`src/rtl/store_buffer_pkg.sv`:
```
// Shared constants for the store buffer: address/data widths, default depth and pointer width.
package store_buffer_pkg;

  localparam int unsigned ADDR_LEN = 32;
  localparam int unsigned DATA_LEN = 32;
  localparam int unsigned SB_DEPTH = 4;
  localparam int unsigned SB_PTR_W = $clog2(SB_DEPTH);

  function automatic int unsigned sb_ptr_w(input int unsigned depth);
    return (depth < 2) ? 1 : $clog2(depth);
  endfunction

endpackage

```
`src/rtl/store_buffer_if.sv`:
```
// Store buffer bus: store capture, ROB commit, forwarding lookup and dmem drain port.
interface store_buffer_if #(
  parameter int unsigned ADDR_LEN = store_buffer_pkg::ADDR_LEN,
  parameter int unsigned DATA_LEN = store_buffer_pkg::DATA_LEN
);
  logic                st_we_i;
  logic [ADDR_LEN-1:0] st_addr_i;
  logic [DATA_LEN-1:0] st_data_i;
  logic [1:0]          com_store_num_i;
  logic                kill_i;
  logic                load_busy_i;
  logic [ADDR_LEN-1:0] ld_addr_i;
  logic                fwd_hit_o;
  logic [DATA_LEN-1:0] fwd_data_o;
  logic                full_o;
  logic                empty_o;
  logic                dmem_we_o;
  logic [ADDR_LEN-1:0] dmem_addr_o;
  logic [DATA_LEN-1:0] dmem_wdata_o;

  modport master (
    output st_we_i, st_addr_i, st_data_i, com_store_num_i, kill_i, load_busy_i, ld_addr_i,
    input  fwd_hit_o, fwd_data_o, full_o, empty_o, dmem_we_o, dmem_addr_o, dmem_wdata_o
  );

  modport slave (
    input  st_we_i, st_addr_i, st_data_i, com_store_num_i, kill_i, load_busy_i, ld_addr_i,
    output fwd_hit_o, fwd_data_o, full_o, empty_o, dmem_we_o, dmem_addr_o, dmem_wdata_o
  );
endinterface

```
`src/rtl/store_buffer_fwd_match.sv`:
```
// Priority search for the youngest valid entry whose word address matches the load address.
module store_buffer_fwd_match #(
  parameter int unsigned DEPTH    = 4,
  parameter int unsigned ADDR_LEN = 32,
  parameter int unsigned PTR_W    = 2
) (
  input  logic [PTR_W-1:0]    head,
  input  logic [PTR_W:0]      count,
  input  logic [ADDR_LEN-1:0] addr [DEPTH],
  input  logic [ADDR_LEN-1:0] ld_addr,
  output logic                hit,
  output logic [PTR_W-1:0]    idx
);
  localparam int unsigned CNT_W = PTR_W + 1;
  localparam logic [ADDR_LEN-1:0] WORD_MASK = ~ADDR_LEN'(3);

  logic [PTR_W-1:0] slot;

  // Scan oldest to youngest so the last match seen is the youngest one.
  always_comb begin
    hit  = 1'b0;
    idx  = head;
    slot = '0;
    for (int unsigned i = 0; i < DEPTH; i++) begin
      slot = head + PTR_W'(i);
      if ((CNT_W'(i) < count) && (((addr[slot] ^ ld_addr) & WORD_MASK) == '0)) begin
        hit = 1'b1;
        idx = slot;
      end
    end
  end
endmodule

```
`src/rtl/store_buffer.sv`:
```
// In-order speculative store buffer with commit, kill and one-per-cycle drain to dmem.
// Build option: STORE_BUFFER_FWD_EN selects data forwarding; otherwise fwd_hit_o flags a conflict.
module store_buffer #(
  parameter int unsigned DEPTH    = store_buffer_pkg::SB_DEPTH,
  parameter int unsigned ADDR_LEN = store_buffer_pkg::ADDR_LEN,
  parameter int unsigned DATA_LEN = store_buffer_pkg::DATA_LEN
) (
  input  logic           clk_i,
  input  logic           reset_i,
  store_buffer_if.slave  bus
);
  import store_buffer_pkg::*;

  localparam int unsigned PTR_W = sb_ptr_w(DEPTH);
  localparam int unsigned CNT_W = PTR_W + 1;
  localparam logic [ADDR_LEN-1:0] WORD_MASK = ~ADDR_LEN'(3);

  typedef logic [PTR_W-1:0] ptr_t;
  typedef logic [CNT_W-1:0] cnt_t;

  logic [ADDR_LEN-1:0] addr_q [DEPTH];
  logic [DATA_LEN-1:0] data_q [DEPTH];
  ptr_t head, tail;
  cnt_t count, com_count;
  cnt_t uncom, req, commit, com_next, count_next;
  logic full, empty, enq, drain;
  logic                dmem_we;
  logic [ADDR_LEN-1:0] dmem_addr;
  logic [DATA_LEN-1:0] dmem_wdata;

  always_comb begin
    full       = (count == CNT_W'(DEPTH));
    empty      = (count == '0);
    enq        = bus.st_we_i && !full && !bus.kill_i;
    drain      = (com_count != '0) && !bus.load_busy_i;
    uncom      = count - com_count;
    req        = CNT_W'(bus.com_store_num_i);
    commit     = (req > uncom) ? uncom : req;
    com_next   = com_count + commit - CNT_W'(drain);
    // Kill keeps only what is committed after this cycle's commit and drain.
    count_next = bus.kill_i ? com_next : count + CNT_W'(enq) - CNT_W'(drain);
  end

  always_ff @(posedge clk_i or negedge reset_i) begin
    if (!reset_i) begin
      head       <= '0;
      tail       <= '0;
      count      <= '0;
      com_count  <= '0;
      dmem_we    <= 1'b0;
      dmem_addr  <= '0;
      dmem_wdata <= '0;
    end else begin
      assert (!(bus.st_we_i && full && !bus.kill_i))
        else $warning("store_buffer: store dropped while full");
      assert (req <= uncom)
        else $warning("store_buffer: commit request clamped");
      head      <= head + ptr_t'(drain);
      tail      <= bus.kill_i ? head + ptr_t'(drain) + ptr_t'(com_next) : tail + ptr_t'(enq);
      count     <= count_next;
      com_count <= com_next;
      dmem_we   <= drain;
      if (drain) begin
        dmem_addr  <= addr_q[head];
        dmem_wdata <= data_q[head];
      end
    end
  end

  always_ff @(posedge clk_i) begin
    if (enq) begin
      addr_q[tail] <= bus.st_addr_i;
      data_q[tail] <= bus.st_data_i;
    end
  end

  assign bus.full_o       = full;
  assign bus.empty_o      = empty;
  assign bus.dmem_we_o    = dmem_we;
  assign bus.dmem_addr_o  = dmem_addr;
  assign bus.dmem_wdata_o = dmem_wdata;

`ifdef STORE_BUFFER_FWD_EN
  logic fwd_hit;
  ptr_t fwd_idx;

  store_buffer_fwd_match #(
    .DEPTH    (DEPTH),
    .ADDR_LEN (ADDR_LEN),
    .PTR_W    (PTR_W)
  ) u_fwd_match (
    .head    (head),
    .count   (count),
    .addr    (addr_q),
    .ld_addr (bus.ld_addr_i),
    .hit     (fwd_hit),
    .idx     (fwd_idx)
  );

  assign bus.fwd_hit_o  = fwd_hit;
  assign bus.fwd_data_o = fwd_hit ? data_q[fwd_idx] : '0;
`else
  logic [DEPTH-1:0] slot_hit;
  ptr_t             off;

  always_comb begin
    slot_hit = '0;
    off      = '0;
    for (int unsigned j = 0; j < DEPTH; j++) begin
      off         = ptr_t'(j) - head;
      slot_hit[j] = ({1'b0, off} < count) && (((addr_q[j] ^ bus.ld_addr_i) & WORD_MASK) == '0);
    end
  end

  assign bus.fwd_hit_o  = |slot_hit;
  assign bus.fwd_data_o = '0;
`endif
endmodule

```
`src/flat_wrapper.sv`:
```
// flat-port wrapper written by rule: the top's interface ports become plain ports
module store_buffer_flat import store_buffer_pkg::*;
#(
  parameter int unsigned DEPTH    = store_buffer_pkg::SB_DEPTH,
  parameter int unsigned ADDR_LEN = store_buffer_pkg::ADDR_LEN,
  parameter int unsigned DATA_LEN = store_buffer_pkg::DATA_LEN
)
  (clk_i, reset_i, bus_st_we_i, bus_st_addr_i, bus_st_data_i, bus_com_store_num_i, bus_kill_i, bus_load_busy_i, bus_ld_addr_i, bus_fwd_hit_o, bus_fwd_data_o, bus_full_o, bus_empty_o, bus_dmem_we_o, bus_dmem_addr_o, bus_dmem_wdata_o);
  store_buffer_if #(.ADDR_LEN(ADDR_LEN), .DATA_LEN(DATA_LEN)) bus_i ();
  input  logic clk_i;
  input  logic reset_i;
  input wire logic [$bits(bus_i.st_we_i)-1:0] bus_st_we_i;
  input wire logic [$bits(bus_i.st_addr_i)-1:0] bus_st_addr_i;
  input wire logic [$bits(bus_i.st_data_i)-1:0] bus_st_data_i;
  input wire logic [$bits(bus_i.com_store_num_i)-1:0] bus_com_store_num_i;
  input wire logic [$bits(bus_i.kill_i)-1:0] bus_kill_i;
  input wire logic [$bits(bus_i.load_busy_i)-1:0] bus_load_busy_i;
  input wire logic [$bits(bus_i.ld_addr_i)-1:0] bus_ld_addr_i;
  output wire logic [$bits(bus_i.fwd_hit_o)-1:0] bus_fwd_hit_o;
  output wire logic [$bits(bus_i.fwd_data_o)-1:0] bus_fwd_data_o;
  output wire logic [$bits(bus_i.full_o)-1:0] bus_full_o;
  output wire logic [$bits(bus_i.empty_o)-1:0] bus_empty_o;
  output wire logic [$bits(bus_i.dmem_we_o)-1:0] bus_dmem_we_o;
  output wire logic [$bits(bus_i.dmem_addr_o)-1:0] bus_dmem_addr_o;
  output wire logic [$bits(bus_i.dmem_wdata_o)-1:0] bus_dmem_wdata_o;
  assign bus_i.st_we_i = bus_st_we_i;
  assign bus_i.st_addr_i = bus_st_addr_i;
  assign bus_i.st_data_i = bus_st_data_i;
  assign bus_i.com_store_num_i = bus_com_store_num_i;
  assign bus_i.kill_i = bus_kill_i;
  assign bus_i.load_busy_i = bus_load_busy_i;
  assign bus_i.ld_addr_i = bus_ld_addr_i;
  assign bus_fwd_hit_o = bus_i.fwd_hit_o;
  assign bus_fwd_data_o = bus_i.fwd_data_o;
  assign bus_full_o = bus_i.full_o;
  assign bus_empty_o = bus_i.empty_o;
  assign bus_dmem_we_o = bus_i.dmem_we_o;
  assign bus_dmem_addr_o = bus_i.dmem_addr_o;
  assign bus_dmem_wdata_o = bus_i.dmem_wdata_o;
  store_buffer #(.DEPTH(DEPTH), .ADDR_LEN(ADDR_LEN), .DATA_LEN(DATA_LEN)) u_core (.clk_i(clk_i), .reset_i(reset_i), .bus(bus_i));
endmodule
```
`config.mk`:
```
export PLATFORM = ihp-sg13g2
export DESIGN_NAME = store_buffer_flat
export DESIGN_NICKNAME = d
export VERILOG_FILES = /design/src/rtl/store_buffer_pkg.sv /design/src/rtl/store_buffer_if.sv /design/src/rtl/store_buffer_fwd_match.sv /design/src/rtl/store_buffer.sv /design/src/flat_wrapper.sv
export SDC_FILE = /design/constraint.sdc
export NUM_CORES = 1
export LEC_CHECK = 0
export BUFFER_PORTS_ARGS = -buffer_cell sg13g2_buf_4
export CORE_MARGIN = 20
export CORE_UTILIZATION = 30
export CTS_BUF_LIST = sg13g2_buf_2 sg13g2_buf_4 sg13g2_buf_8
export DETAILED_ROUTE_END_ITERATION = 8
export GPL_ROUTABILITY_DRIVEN = 0
export PLACE_DENSITY = 0.51
export SLEW_MARGIN = 10
export SYNTH_ARGS = -nofsm -noshare
export SYNTH_HDL_FRONTEND = slang
export SYNTH_SLANG_ARGS = --single-unit
export TNS_END_PERCENT = 30
```
`constraint.sdc`:
```
create_clock -name clk_i -period 2.5 [get_ports clk_i]
set_clock_uncertainty 0.05 [all_clocks]
set_input_delay 0.5 -clock clk_i [delete_from_list [all_inputs] [get_ports clk_i]]
set_output_delay 0.5 -clock clk_i [all_outputs]
set_load 0.005 [all_outputs]
```
# After elaboration in Yosys (flattened, before gate mapping)
# Memory sizes are Yosys's and may differ from the RTL's. A register that Yosys moved wholly into a read port is not among the register bits.
# Cells that the tools add are included.
[classes] addsub=12 magnitude_cmp=5 n_eq_ne=1 n_mux=5 n_bitwise=4 n_reduce_logical=19
[ops] operator="$logic_not A32 Y1" n=4
[ops] operator="$xor A32 B32 Y32" n=4
[ops] operator="$lt A2 B3 Y1" n=4
[ops] operator="$logic_and A1 B1 Y1" n=7
[ops] operator="$mux W3" n=2
[ops] operator="$sub A3 B1 Y3" n=2
[ops] operator="$logic_not A1 Y1" n=5
[ops] operator="$add A2 B1 Y2" n=2
[ops] operator="$reduce_or A4 Y1" n=1
[ops] operator="$sub A1 B2 Y2 const A" n=2
[ops] operator="$sub A2 B2 Y2 const A" n=2
[ops] operator="$add A3 B1 Y3" n=1
[ops] operator="$add A3 B3 Y3" n=1
[ops] operator="$eq A3 B3 Y1 const B" n=1
[ops] operator="$gt A2 B3 Y1" n=1
[ops] operator="$logic_not A3 Y1" n=1
[ops] operator="$reduce_bool A3 Y1" n=1
[ops] operator="$sub A3 B3 Y3" n=1
[ops] operator="$add A2 B2 Y2" n=1
[ops] operator="$mux W1" n=2
[ops] operator="$mux W2" n=1
[word_totals] regBits=11 ramBits=256 in_bits=103 out_inout_bits=100 wordCells=53 mem_count=2
[mem_list] name="u_core.addr_q" words=4 word_bits=32 rd=5 rd_clocked_by_memory_dff=1 write_ports=1 line="store_buffer.sv:21" source="logic [ADDR_LEN-1:0] addr_q [DEPTH];"
[mem_list] name="u_core.data_q" words=4 word_bits=32 rd=1 rd_clocked_by_memory_dff=1 write_ports=1 line="store_buffer.sv:22" source="logic [DATA_LEN-1:0] data_q [DEPTH];"

# Longest topological paths before layout
# Gate-level depths: netlist of the first run.
[depth] ltp_word=7 mapped_depth=10 ltp_nobuf=7

# Worst setup path before layout of the first run
# Ideal clock, no wire load.
[synth_timing] path_kind="input -> output" start="input port bus_ld_addr_i[19]" end="output port bus_fwd_hit_o" arrival_time_ps=1188 required_time_ps=1950 setup_slack_ps=762 stages=6 n_path_buf=0 cell_sequence="xnor2_1 > nand4_1 > nor4_1 > and4_1 > nand4_1 > nand3b_1"
[synth_via] elab_chain_cells=4 elab_cells_between_ends=13 classes_between="bitwise: 4; reduce/logical: 9"
[synth_lines] element="start: declaration" line="flat_wrapper.sv:18" source="input wire logic [$bits(bus_i.ld_addr_i)-1:0] bus_ld_addr_i;"
[synth_lines] element="$xor A32 B32 Y32" line="store_buffer.sv:111" source="slot_hit[j] = ({1'b0, off} < count) && (((addr_q[j] ^ bus.ld_addr_i) & WORD_MASK) == '0);"
[synth_lines] element="$logic_not A32 Y1" line="store_buffer.sv:111"
[synth_lines] element="$logic_and A1 B1 Y1" line="store_buffer.sv:111"
[synth_lines] element="$reduce_or A4 Y1 *" line="store_buffer.sv:115" source="assign bus.fwd_hit_o = |slot_hit;"
[synth_lines] element="end: declaration" line="flat_wrapper.sv:19" source="output wire logic [$bits(bus_i.fwd_hit_o)-1:0] bus_fwd_hit_o;"
# Every way passes the cells marked *; elsewhere a longest branch is shown, timed or not.

# Worst setup path in the final report of the first run
[layout_timing] start="register u_core.head[0]" end="output port bus_fwd_hit_o"
[layout_via] elab_chain_cells=4 elab_cells_between_ends=13 classes_between="add/sub: 4; order compare: 4; reduce/logical: 5"
[layout_lines] element="start: declaration" line="store_buffer.sv:23" source="ptr_t head, tail;"
[layout_lines] element="start signal: assignment" line="store_buffer.sv:58" source="head <= head + ptr_t'(drain);"
[layout_lines] element="$sub A1 B2 Y2 or $sub A2 B2 Y2 (tied branches)" line="store_buffer.sv:110" source="off = ptr_t'(j) - head;"
[layout_lines] element="$lt A2 B3 Y1" line="store_buffer.sv:111"
[layout_lines] element="$logic_and A1 B1 Y1" line="store_buffer.sv:111"
[layout_lines] element="$reduce_or A4 Y1 *" line="store_buffer.sv:115"
# Marks and branches as above.

==> results of run 1 <==
## critical path: cells and delay by family (launching register included)
family	cells	cell delay, ns
flops	1	0.23
simple gates	3	0.45
compound gates	2	0.29
buf+inv	2	0.42
## cells in the mapped netlist, types with 11 or more instances
master    count
buf_1        67
buf_2        23
dfrbpq_1    331
mux2_1      323
mux4_1       64
nand2_1      11
nand4_1      24
nor4_1       21
o21ai_1      16
xnor2_1     100
xor2_1       34
## cells in the final DEF, fill, tap and decap left out, types with 3 or more instances in the layout
master / count
nor3_1: 7
inv_1: 11
a21oi_1: 4
buf_2: 16
nand3_1: 7
buf_1: 86
nand2b_1: 9
and2_1: 5
buf_4: 168
nor2b_1: 4
tielo: 32
a221oi_1: 7
nand2_1: 11
or2_1: 3
nor4_1: 21
mux2_1: 323
dfrbpq_1: 331
nand4_1: 24
buf_8: 60
nor2_1: 9
o21ai_1: 16
a22oi_1: 5
xor2_1: 34
tiehi: 256
mux4_1: 64
nand3b_1: 3
xnor2_1: 100
## how the worst min path moves through the flow
stage / startpoint / to / slack (ns) / cells after the start
finish: u_core.data_q[3][3] / u_core.data_q[3][3] / 0.27 / 1
global route: bus_st_data_i[26] / u_core.data_q[2][26] / 0.27 / 2
CTS: u_core.data_q[2][2] / u_core.data_q[2][2] / 0.27 / 1
detailed placement: u_core.data_q[0][3] / u_core.data_q[0][3] / 0.26 / 1
global placement: u_core.data_q[1][21] / u_core.data_q[1][21] / 0.26 / 1
floorplan: u_core.data_q[1][0] / u_core.data_q[1][0] / 0.25 / 1
## registers in the layout, indices dropped and copies added, names as in the netlist, 2 cells and up
register,flops
u_core.com_count,3
u_core.count,3
u_core.bus.dmem_wdata_o,32
u_core.head,2
u_core.addr_q,128
u_core.data_q,128
u_core.bus.dmem_addr_o,32
u_core.tail,2
## routing by layer
layer	routed length [µm]	vias to the layer above	GRT usage (%)	part of all wire (%)
Metal3	28500	42	11.14	46
Metal2	32480	4322	15.21	53
Metal1	-	5096	-	-
Metal4	543	0	0.06205	0.88
Metal5	0	-	0	0
## through the flow
step | instance area, µm² | std cells | utilization (%) | worst slack [ns] | power (mW)
final | 34750 | 1629 | 36.60 | 0.2371 | 21.73
after global routing | 34750 | 1629 | 36.60 | 0.03420 | 22.86
after CTS | 34750 | 1629 | 36.60 | 0.1643 | 21.98
after detailed placement | 33380 | 1568 | 35.16 | 0.2333 | 18.86
after global placement | 33380 | 1568 | 35.16 | 0.1721 | 18.80
after floorplan | 30950 | 1391 | - | 0.7620 | 16.53
## power by group through the flow
stage               Sequential (mW)  Combinational [mW]  Clock, mW
floorplan                      11.7                4.85          0
finish                         12.0                6.64       3.09
detailed placement             12.1                6.75          0
global placement               12.1                6.73          0
CTS                            12.0                6.79       3.15
global route                   12.3                7.26       3.35
## area by class of cell
class | count | area [µm²]
tie cells | 288 | 2090
clock buffers | 57 | 1344
multi-input cells | 668 | 11750
inverters | 8 | 43.55
flip-flops and latches | 331 | 16220
clock inverters | 4 | 23.59
fillers | 5819 | 60190
repair buffers | 273 | 3279
## kinds of logic after synthesis
kind of cell              Yosys count  synth area share (%)
other                               2               0.05027
muxes                             388                 28.81
and+or+nand+nor                   111                 3.845
AOI/OAI and AO/OA                  35                 1.313
buffers and inverters             104                 3.091
DFF                               331                 56.15
xor gates and xnor gates          134                 6.736
==> reports/qor.csv, run 1 <==
metric,value,unit
outcome,finished clean,
clock_latency,0.32,ns
cts_root_buffer,buf_8,
portBuffers,168,
synthTopCellsByArea,"dfrbpq_1 56%, mux2_1 20%, mux4_1 8.4%, xnor2_1 5.0%, xor2_1 1.7%",
cts_hold_buf,0,
fmax,441.9,MHz
cp-startpoint,u_core.head[0],
initial_core_util,30.42,%
floorplan.rows,81,
cp.required,1.95,ns
clkTransAtPathRegs,0.03,ns
finalSetupViolCount,0,
timing.hold.ws,0.2664,ns
p_int,16.63,mW
max-vdd-ir-drop,4.333,mV
synth_top_area_share,56.15,%
cap_violations,0,
rsz0062_at_grt,false,
worstRegToRegCells,5,
syn_area,28880,µm²
ys.flop_type,dfrbpq_1,
grt_pass1_wl,88290,µm
wl_per_cell,37.76,µm
netlist_instances,1105,
cp-start-kind,flip-flop,
grt_usage,6.509,%
synth_cell_types,38,
core_area,94940,µm²
slew_headroom,81.46,%
grt_remaining_overflow,0,
io_pins,203,
drt_first_iter_violations,345,
path_cells,buf_1 > a221oi_1 > nor2_1 > nor4_1 > a22oi_1 > nand3b_1 > buf_4,
regToRegEndpoint,u_core.bus.dmem_addr_o[16],
nNetsFinal,1724,
r2r-start,u_core.head[0],
combPwrFrac,30.5,%
post-synth-top-area-cell,dfrbpq_1,
die_width,350.3,µm
p_leak,3980,nW
cts-resized-gates,0,
hold_violations,0,
cts_sinks,331,
max_stage_delay,0.29,ns
switching_share,23.47,%
finalCriticalPeriod,2.263,ns
antenna_found_initial,0,
min_period_over_period,90.51,%
clock_power_share,14.2,%
drv_fanout,0,
drcViolationCount,0,
cp_slowest_cell,buf_1,
tns,0,ns
dp_hpwl,48740,µm
clk_path_buf_depth,3,
dieArea,122700,µm²
n_tap_cell,0,
via_per_inst,5.807,
power_density,625.4,nW/µm²
grt_pass1_vias,10784,
die_height,350.3,µm
drive_gt1_share,15.53,%
ys_ff_latch,331,
drv_slew,0,
cts-buffers-inserted,51,
cts_setup_buffers,0,
cts_tree,done,
syn_avg_cell_area,26.13,µm²
dr_total_vias,9460,
synth-seq-area-share,56.15,%
tightest_slew,0.4649,ns
reg2reg_slack,0.45,ns
hold_path.class,reg -> reg,
num_antenna_cells,0,
routed_wl,61520,µm
grt_start_max_net_pins,9,
worst-setup-path-type,reg -> out,
power_frac_seq,55.3,%
dr.pass1.iters,4,
areaGrowthSynthToFinish,20.34,%
ant_nets,0,
critical_path.endpoint_type,output port,
htree_levels,3,
p_switching,5.100,mW
arrival,1.71,ns
path_max_fanout,8,
yosysWarnings,1,
crit_end,bus_fwd_hit_o,
Note: power is estimated with default switching activity, not from simulation.
==> inputs of run 2 (changes only) <==
--- a/config.mk
+++ b/config.mk
@@ -14,2 +14,3 @@
 export PLACE_DENSITY = 0.51
+export REMOVE_ABC_BUFFERS = 1
 export SLEW_MARGIN = 10
--- a/constraint.sdc
+++ b/constraint.sdc
@@ -4,2 +4,2 @@
 set_output_delay 0.5 -clock clk_i [all_outputs]
-set_load 0.005 [all_outputs]
+set_load 0.05 [all_outputs]
==> reports/qor.csv, run 2 (synthesized netlist as in run 1, its figures left out) <==
metric,value,unit,change
outcome,finished clean,,unchanged
die_height,350.3,µm,unchanged
antenna_found_initial,1,,was 0
areaGrowthSynthToFinish,21.04,%,was 20.34%
nNetsFinal,1737,,was 1724
clkTransAtPathRegs,0.03,ns,about the same
critical_path.endpoint_type,output port,,unchanged
wl_per_cell,38.39,µm,was 37.76 µm
via_per_inst,5.807,,about the same
cp-start-kind,input port,,was flip-flop
n_tap_cell,0,,unchanged
die_width,350.3,µm,unchanged
dieArea,122700,µm²,unchanged
tightest_slew,0.4870,ns,was 0.4649 ns
core_area,94940,µm²,unchanged
routed_wl,62990,µm,was 61520 µm
clk_path_buf_depth,3,,unchanged
cap_violations,0,,unchanged
power_density,647.6,nW/µm²,was 625.4 nW/µm²
drive_gt1_share,16.39,%,was 15.53%
cts_hold_buf,0,,unchanged
num_antenna_cells,0,,unchanged
grt_pass1_vias,10915,,was 10.78k
grt_pass1_wl,90700,µm,was 88290 µm
cts_root_buffer,buf_8,,unchanged
finalSetupViolCount,0,,unchanged
grt_usage,6.704,%,was 6.509%
cp.required,1.95,ns,about the same
initial_core_util,30.42,%,unchanged
drv_slew,0,,unchanged
worst-setup-path-type,in -> out,,was reg -> out
drt_first_iter_violations,473,,was 345
cts_tree,done,,unchanged
finalPower,22.63,mW,was 21.73 mW
fmax,416.7,MHz,was 441.9 MHz
final_cell_mix,"325 x dfrbpq_1, 323 x mux2_1, 256 x tiehi, 171 x buf_4, 100 x xnor2_1",,"was 331 x dfrbpq_1, 323 x mux2_1, 256 x tiehi, 168 x buf_4, 100 x xnor2_1"
portBuffers,168,,unchanged
clock_latency,0.32,ns,about the same
top_regs,"u_core.addr_q: 128 flops, u_core.data_q: 128 flops",,unchanged
hold_violations,0,,unchanged
io_pins,203,,unchanged
arrival,1.85,ns,was 1.71 ns
drv_fanout,0,,unchanged
htree_levels,3,,unchanged
dr_total_vias,9529,,was 9460
dr.pass1.iters,4,,unchanged
final_common_cell,dfrbpq_1,,unchanged
min_period_over_period,96.00,%,was 90.51%
path_max_fanout,4,,was 8
drcViolationCount,0,,unchanged
hold_path.class,reg -> reg,,unchanged
dp_hpwl,49730,µm,was 48740 µm
floorplan.rows,81,,unchanged
rsz0062_at_grt,false,,unchanged
cts-buffers-inserted,51,,unchanged
finalCriticalPeriod,2.400,ns,was 2.263 ns
cts_setup_buffers,0,,unchanged
final_util,36.81,%,was 36.60%
grt_remaining_overflow,0,,unchanged
p_leak,3977,nW,was 3980 nW
slew_headroom,80.58,%,was 81.46%
cts_sinks,331,,unchanged
ant_nets,0,,unchanged
max-vdd-ir-drop,10.78,mV,was 4.333 mV
grt_start_max_net_pins,9,,unchanged
run 2: cell count changes in the layout (fill, tap and decap cells not counted):
| cell | previous run | this run |
|---|---|---|
| nor4_2 | 1 | 2 |
| nor4_1 | 21 | 20 |
| buf_8 | 60 | 64 |
| buf_4 | 168 | 171 |
| buf_1 | 86 | 92 |
| inv_2 | 1 | 3 |
| dfrbpq_2 | 0 | 6 |
| inv_1 | 11 | 8 |
| dfrbpq_1 | 331 | 325 |
run 2: path summary, 6_finish.rpt:
path	start	endpoint	slack [ns]	cells after the start
min reg2reg	u_core.data_q[3][4]	u_core.data_q[3][4]	0.27	1
min	u_core.data_q[3][4]	u_core.data_q[3][4]	0.27	1
min in group asynchronous	reset_i	u_core.bus.dmem_addr_o[10]	0.32	1
max	bus_ld_addr_i[12]	bus_fwd_hit_o	0.1	8
max in group asynchronous	reset_i	u_core.bus.dmem_wdata_o[1]	1.45	3
max reg2reg	u_core.head[0]	u_core.bus.dmem_wdata_o[0]	0.47	6
run 2: cell type report:
| cell class | instances | area [µm²] |
|---|---|---|
| clock buffer | 57 | 1344 |
| timing repair buffer | 286 | 3460 |
| tie | 288 | 2090 |
| multi-input combinational | 668 | 11760 |
| fill | 5777 | 59990 |
| sequential | 331 | 16230 |
| inverter | 8 | 45.36 |
| clock inverter | 3 | 19.96 |
run 2: worst max-delay path, stage by stage:
cell and delay [ns]:
buf_4 0.08, xnor2_1 0.21, nand4_1 0.26, nor4_2 0.17
and4_1 0.19, nand4_1 0.12, nand3b_1 0.18, buf_8 0.14
run 2: what timing repair did:
item / CTS / global route
gates cloned: 0 / 0
pin swaps: 1 / 9
endpoints found under the setup margin: 1 / 1
endpoints found under the hold margin: 0 / 0
gates resized for setup: 1 / 9
run 2: stage by stage:
step	worst slack, ns	hold WS (ns)	instances	setup TNS, ns	instance area, µm²
final	0.09994	0.2669	1641	0	34950
after global placement	0.007502	0.2581	1581	0	33540
after global routing	0.001229	0.2674	1641	0	34950
after CTS	0.02846	0.2697	1641	0	34910
after floorplan	-2.873	0.2490	1295	-444.58	30100
after detailed placement	0.08742	0.2592	1581	0	33540
run 2: power by group:
group,internal [mW],total (mW),switching (mW)
Sequential,10.8,12.0,1.17
Combinational,4.16,7.54,3.38
Clock,1.68,3.08,1.40
Total,16.7,22.6,5.95
run 2: layer usage:
| layer | share of wire [%] | global-route usage (%) | routed length, µm | up-vias |
|---|---|---|---|---|
| Metal5 | 0 | 0 | 0 | - |
| Metal4 | 0.38 | 0 | 239 | 0 |
| Metal1 | - | - | - | 5120 |
| Metal3 | 47 | 11.44 | 29710 | 53 |
| Metal2 | 52 | 15.77 | 33040 | 4356 |
==> inputs of run 3 (changes only) <==
Clock period 2.5 ns to 3.05 ns, I/O delays scaled along.
==> reports/qor.csv, run 3 (synthesized netlist as in run 1, its figures left out) <==
metric,value,unit,change
dieArea,122700,µm²,unchanged
cts_root_buffer,buf_8,,unchanged
initial_core_util,30.42,%,unchanged
die_width,350.3,µm,unchanged
max_stage_delay,0.24,ns,was 0.26 ns
path_cells,buf_4 > xnor2_1 > nand4_1 > nor4_1 > nand4_1 > nor4_1 > nand3b_1 > buf_4,,was buf_4 > xnor2_1 > nand4_1 > nor4_2 > and4_1 > nand4_1 > nand3b_1 > buf_8
path_max_fanout,4,,unchanged
slew_headroom,75.86,%,was 80.58%
r2r-start,u_core.count[1],,was u_core.head[0]
min_period_over_period,87.21,%,
grt_start_max_net_pins,9,,unchanged
via_per_inst,5.804,,was 5.807
reg2reg_slack,0.65,ns,was 0.47 ns
cp.required,2.39,ns,was 1.95 ns
routed_wl,62510,µm,was 62990 µm
clock_latency,0.32,ns,about the same
cts-resized-gates,0,,was 1
critical_path.endpoint_type,output port,,unchanged
grt_remaining_overflow,0,,unchanged
p_leak,3985,nW,was 3977 nW
drcViolationCount,0,,unchanged
max-vdd-ir-drop,5.723,mV,was 10.78 mV
ant_nets,0,,unchanged
portBuffers,168,,unchanged
postLayoutCellArea,34790,µm²,was 34950 µm²
cts_tree,done,,unchanged
n_tap_cell,0,,unchanged
grt_pass1_wl,88860,µm,was 90700 µm
grt_usage,6.604,%,was 6.704%
route.metal4.wl,498,µm,was 239 µm
cts_hold_buf,0,,unchanged
cap_violations,0,,unchanged
final_common_cell,dfrbpq_1,,unchanged
hp-start,u_core.data_q[0][11],,was u_core.data_q[3][4]
dr_total_vias,9460,,was 9529
core_area,94940,µm²,unchanged
rsz0062_at_grt,false,,unchanged
grt_pass1_vias,10679,,was 10.92k
power_density,532.4,nW/µm²,was 647.6 nW/µm²
io_pins,203,,unchanged
cp_slowest_cell,nor4_1,,was nand4_1
top_regs,"u_core.addr_q: 128 flops, u_core.data_q: 128 flops",,unchanged
num_antenna_cells,0,,unchanged
hold_path.class,reg -> reg,,unchanged
floorplan.rows,81,,unchanged
wl_per_cell,38.35,µm,was 38.39 µm
outcome,finished clean,,unchanged
nNetsFinal,1726,,was 1737
cp-startpoint,bus_ld_addr_i[18],,was bus_ld_addr_i[12]
cp-start-kind,input port,,unchanged
htree_levels,3,,unchanged
clkTransAtPathRegs,0.04,ns,was 0.03 ns
die_height,350.3,µm,unchanged
final_cell_mix,"331 x dfrbpq_1, 323 x mux2_1, 256 x tiehi, 174 x buf_4, 100 x xnor2_1",,"was 325 x dfrbpq_1, 323 x mux2_1, 256 x tiehi, 171 x buf_4, 100 x xnor2_1"
drv_fanout,0,,unchanged
finalSetupViolCount,0,,unchanged
antenna_found_initial,0,,was 1
fmax,376.0,MHz,
dp_hpwl,49040,µm,was 49730 µm
placed_area,33430,µm²,was 33540 µm²
drive_gt1_share,15.64,%,was 16.39%
cp_num_buf_inv,2,,unchanged
clk_path_buf_depth,3,,unchanged
cpLargestDelayFamily,simple AND/OR/NAND/NOR gates,,unchanged
dr.pass1.iters,5,,was 4
wl_metal3,29500,µm,was 29710 µm
cts_setup_buffers,0,,unchanged
wl_metal2,32510,µm,was 33040 µm
worst-setup-path-type,in -> out,,unchanged
cts_sinks,331,,unchanged
drt_first_iter_violations,371,,was 473
arrival,2.00,ns,was 1.85 ns
hold_violations,0,,unchanged
timing.hold.ws,0.2659,ns,was 0.2669 ns
drv_slew,0,,unchanged
cts-buffers-inserted,51,,unchanged
tightest_slew,0.6053,ns,was 0.4870 ns
areaGrowthSynthToFinish,20.50,%,was 21.04%
finalCriticalPeriod,2.660,ns,
==> run 3: changes by cell type in the layout (fill, tap and decap cells not counted), sizes merged <==
cell  delta
buf     -11
==> run 3: per-stage QoR <==
step	setup slack [ns]	util (%)	total power, mW	cells	setup TNS, ns
2_1_floorplan	-2.433	-	14.79	1295	-335.01
3_3_place_gp	0.3424	35.21	16.10	1570	0
3_5_place_dp	0.3906	35.21	16.16	1570	0
4_1_cts	0.3955	36.65	18.72	1630	0
5_1_grt	0.2936	36.65	19.42	1630	0
6_report	0.3901	36.65	18.52	1630	0
==> run 3: worst paths after layout <==
check                                                   end  depth (start not counted)
worst max-delay path                          bus_fwd_hit_o                          8
worst min-delay path                   u_core.data_q[0][11]                          1
worst max register to register          u_core.data_q[1][7]                          7
worst min register to register         u_core.data_q[0][11]                          1
max in group asynchronous       u_core.bus.dmem_wdata_o[12]                          4
min in group asynchronous        u_core.bus.dmem_wdata_o[6]                          1
==> run 3: worst reg2reg max path, stage by stage, from the launching register on <==
cell and delay, ns:
dfrbpq_1 0.26, buf_1 0.18, buf_1 0.18, o21ai_1 0.25, nor4_1 0.51, buf_1 0.38
buf_1 0.27, mux2_1 0.21
==> run 3: layout make-up <==
type                    count  area, µm²
tie cells                 288       2090
clock buffers              57       1344
fillers                  5808      60150
inverters                   8      43.55
multi-input cells         668      11750
clock inverters             3      19.96
repair buffers            275       3328
flip-flops and latches    331      16220
==> run 3: power breakdown <==
group          switching [mW]  internal [mW]
logic                    2.75           3.39
registers               0.969           8.88
clock network            1.15           1.38
total                    4.87           13.7
==> run 3: metal layers <==
layer | GRT usage, % | up-vias | part of all wire, %
Metal3 | 11.35 | 53 | 47
Metal2 | 15.44 | 4307 | 52
Metal4 | 0 | 0 | 0.80
Metal1 | - | 5100 | -
Metal5 | 0 | - | 0
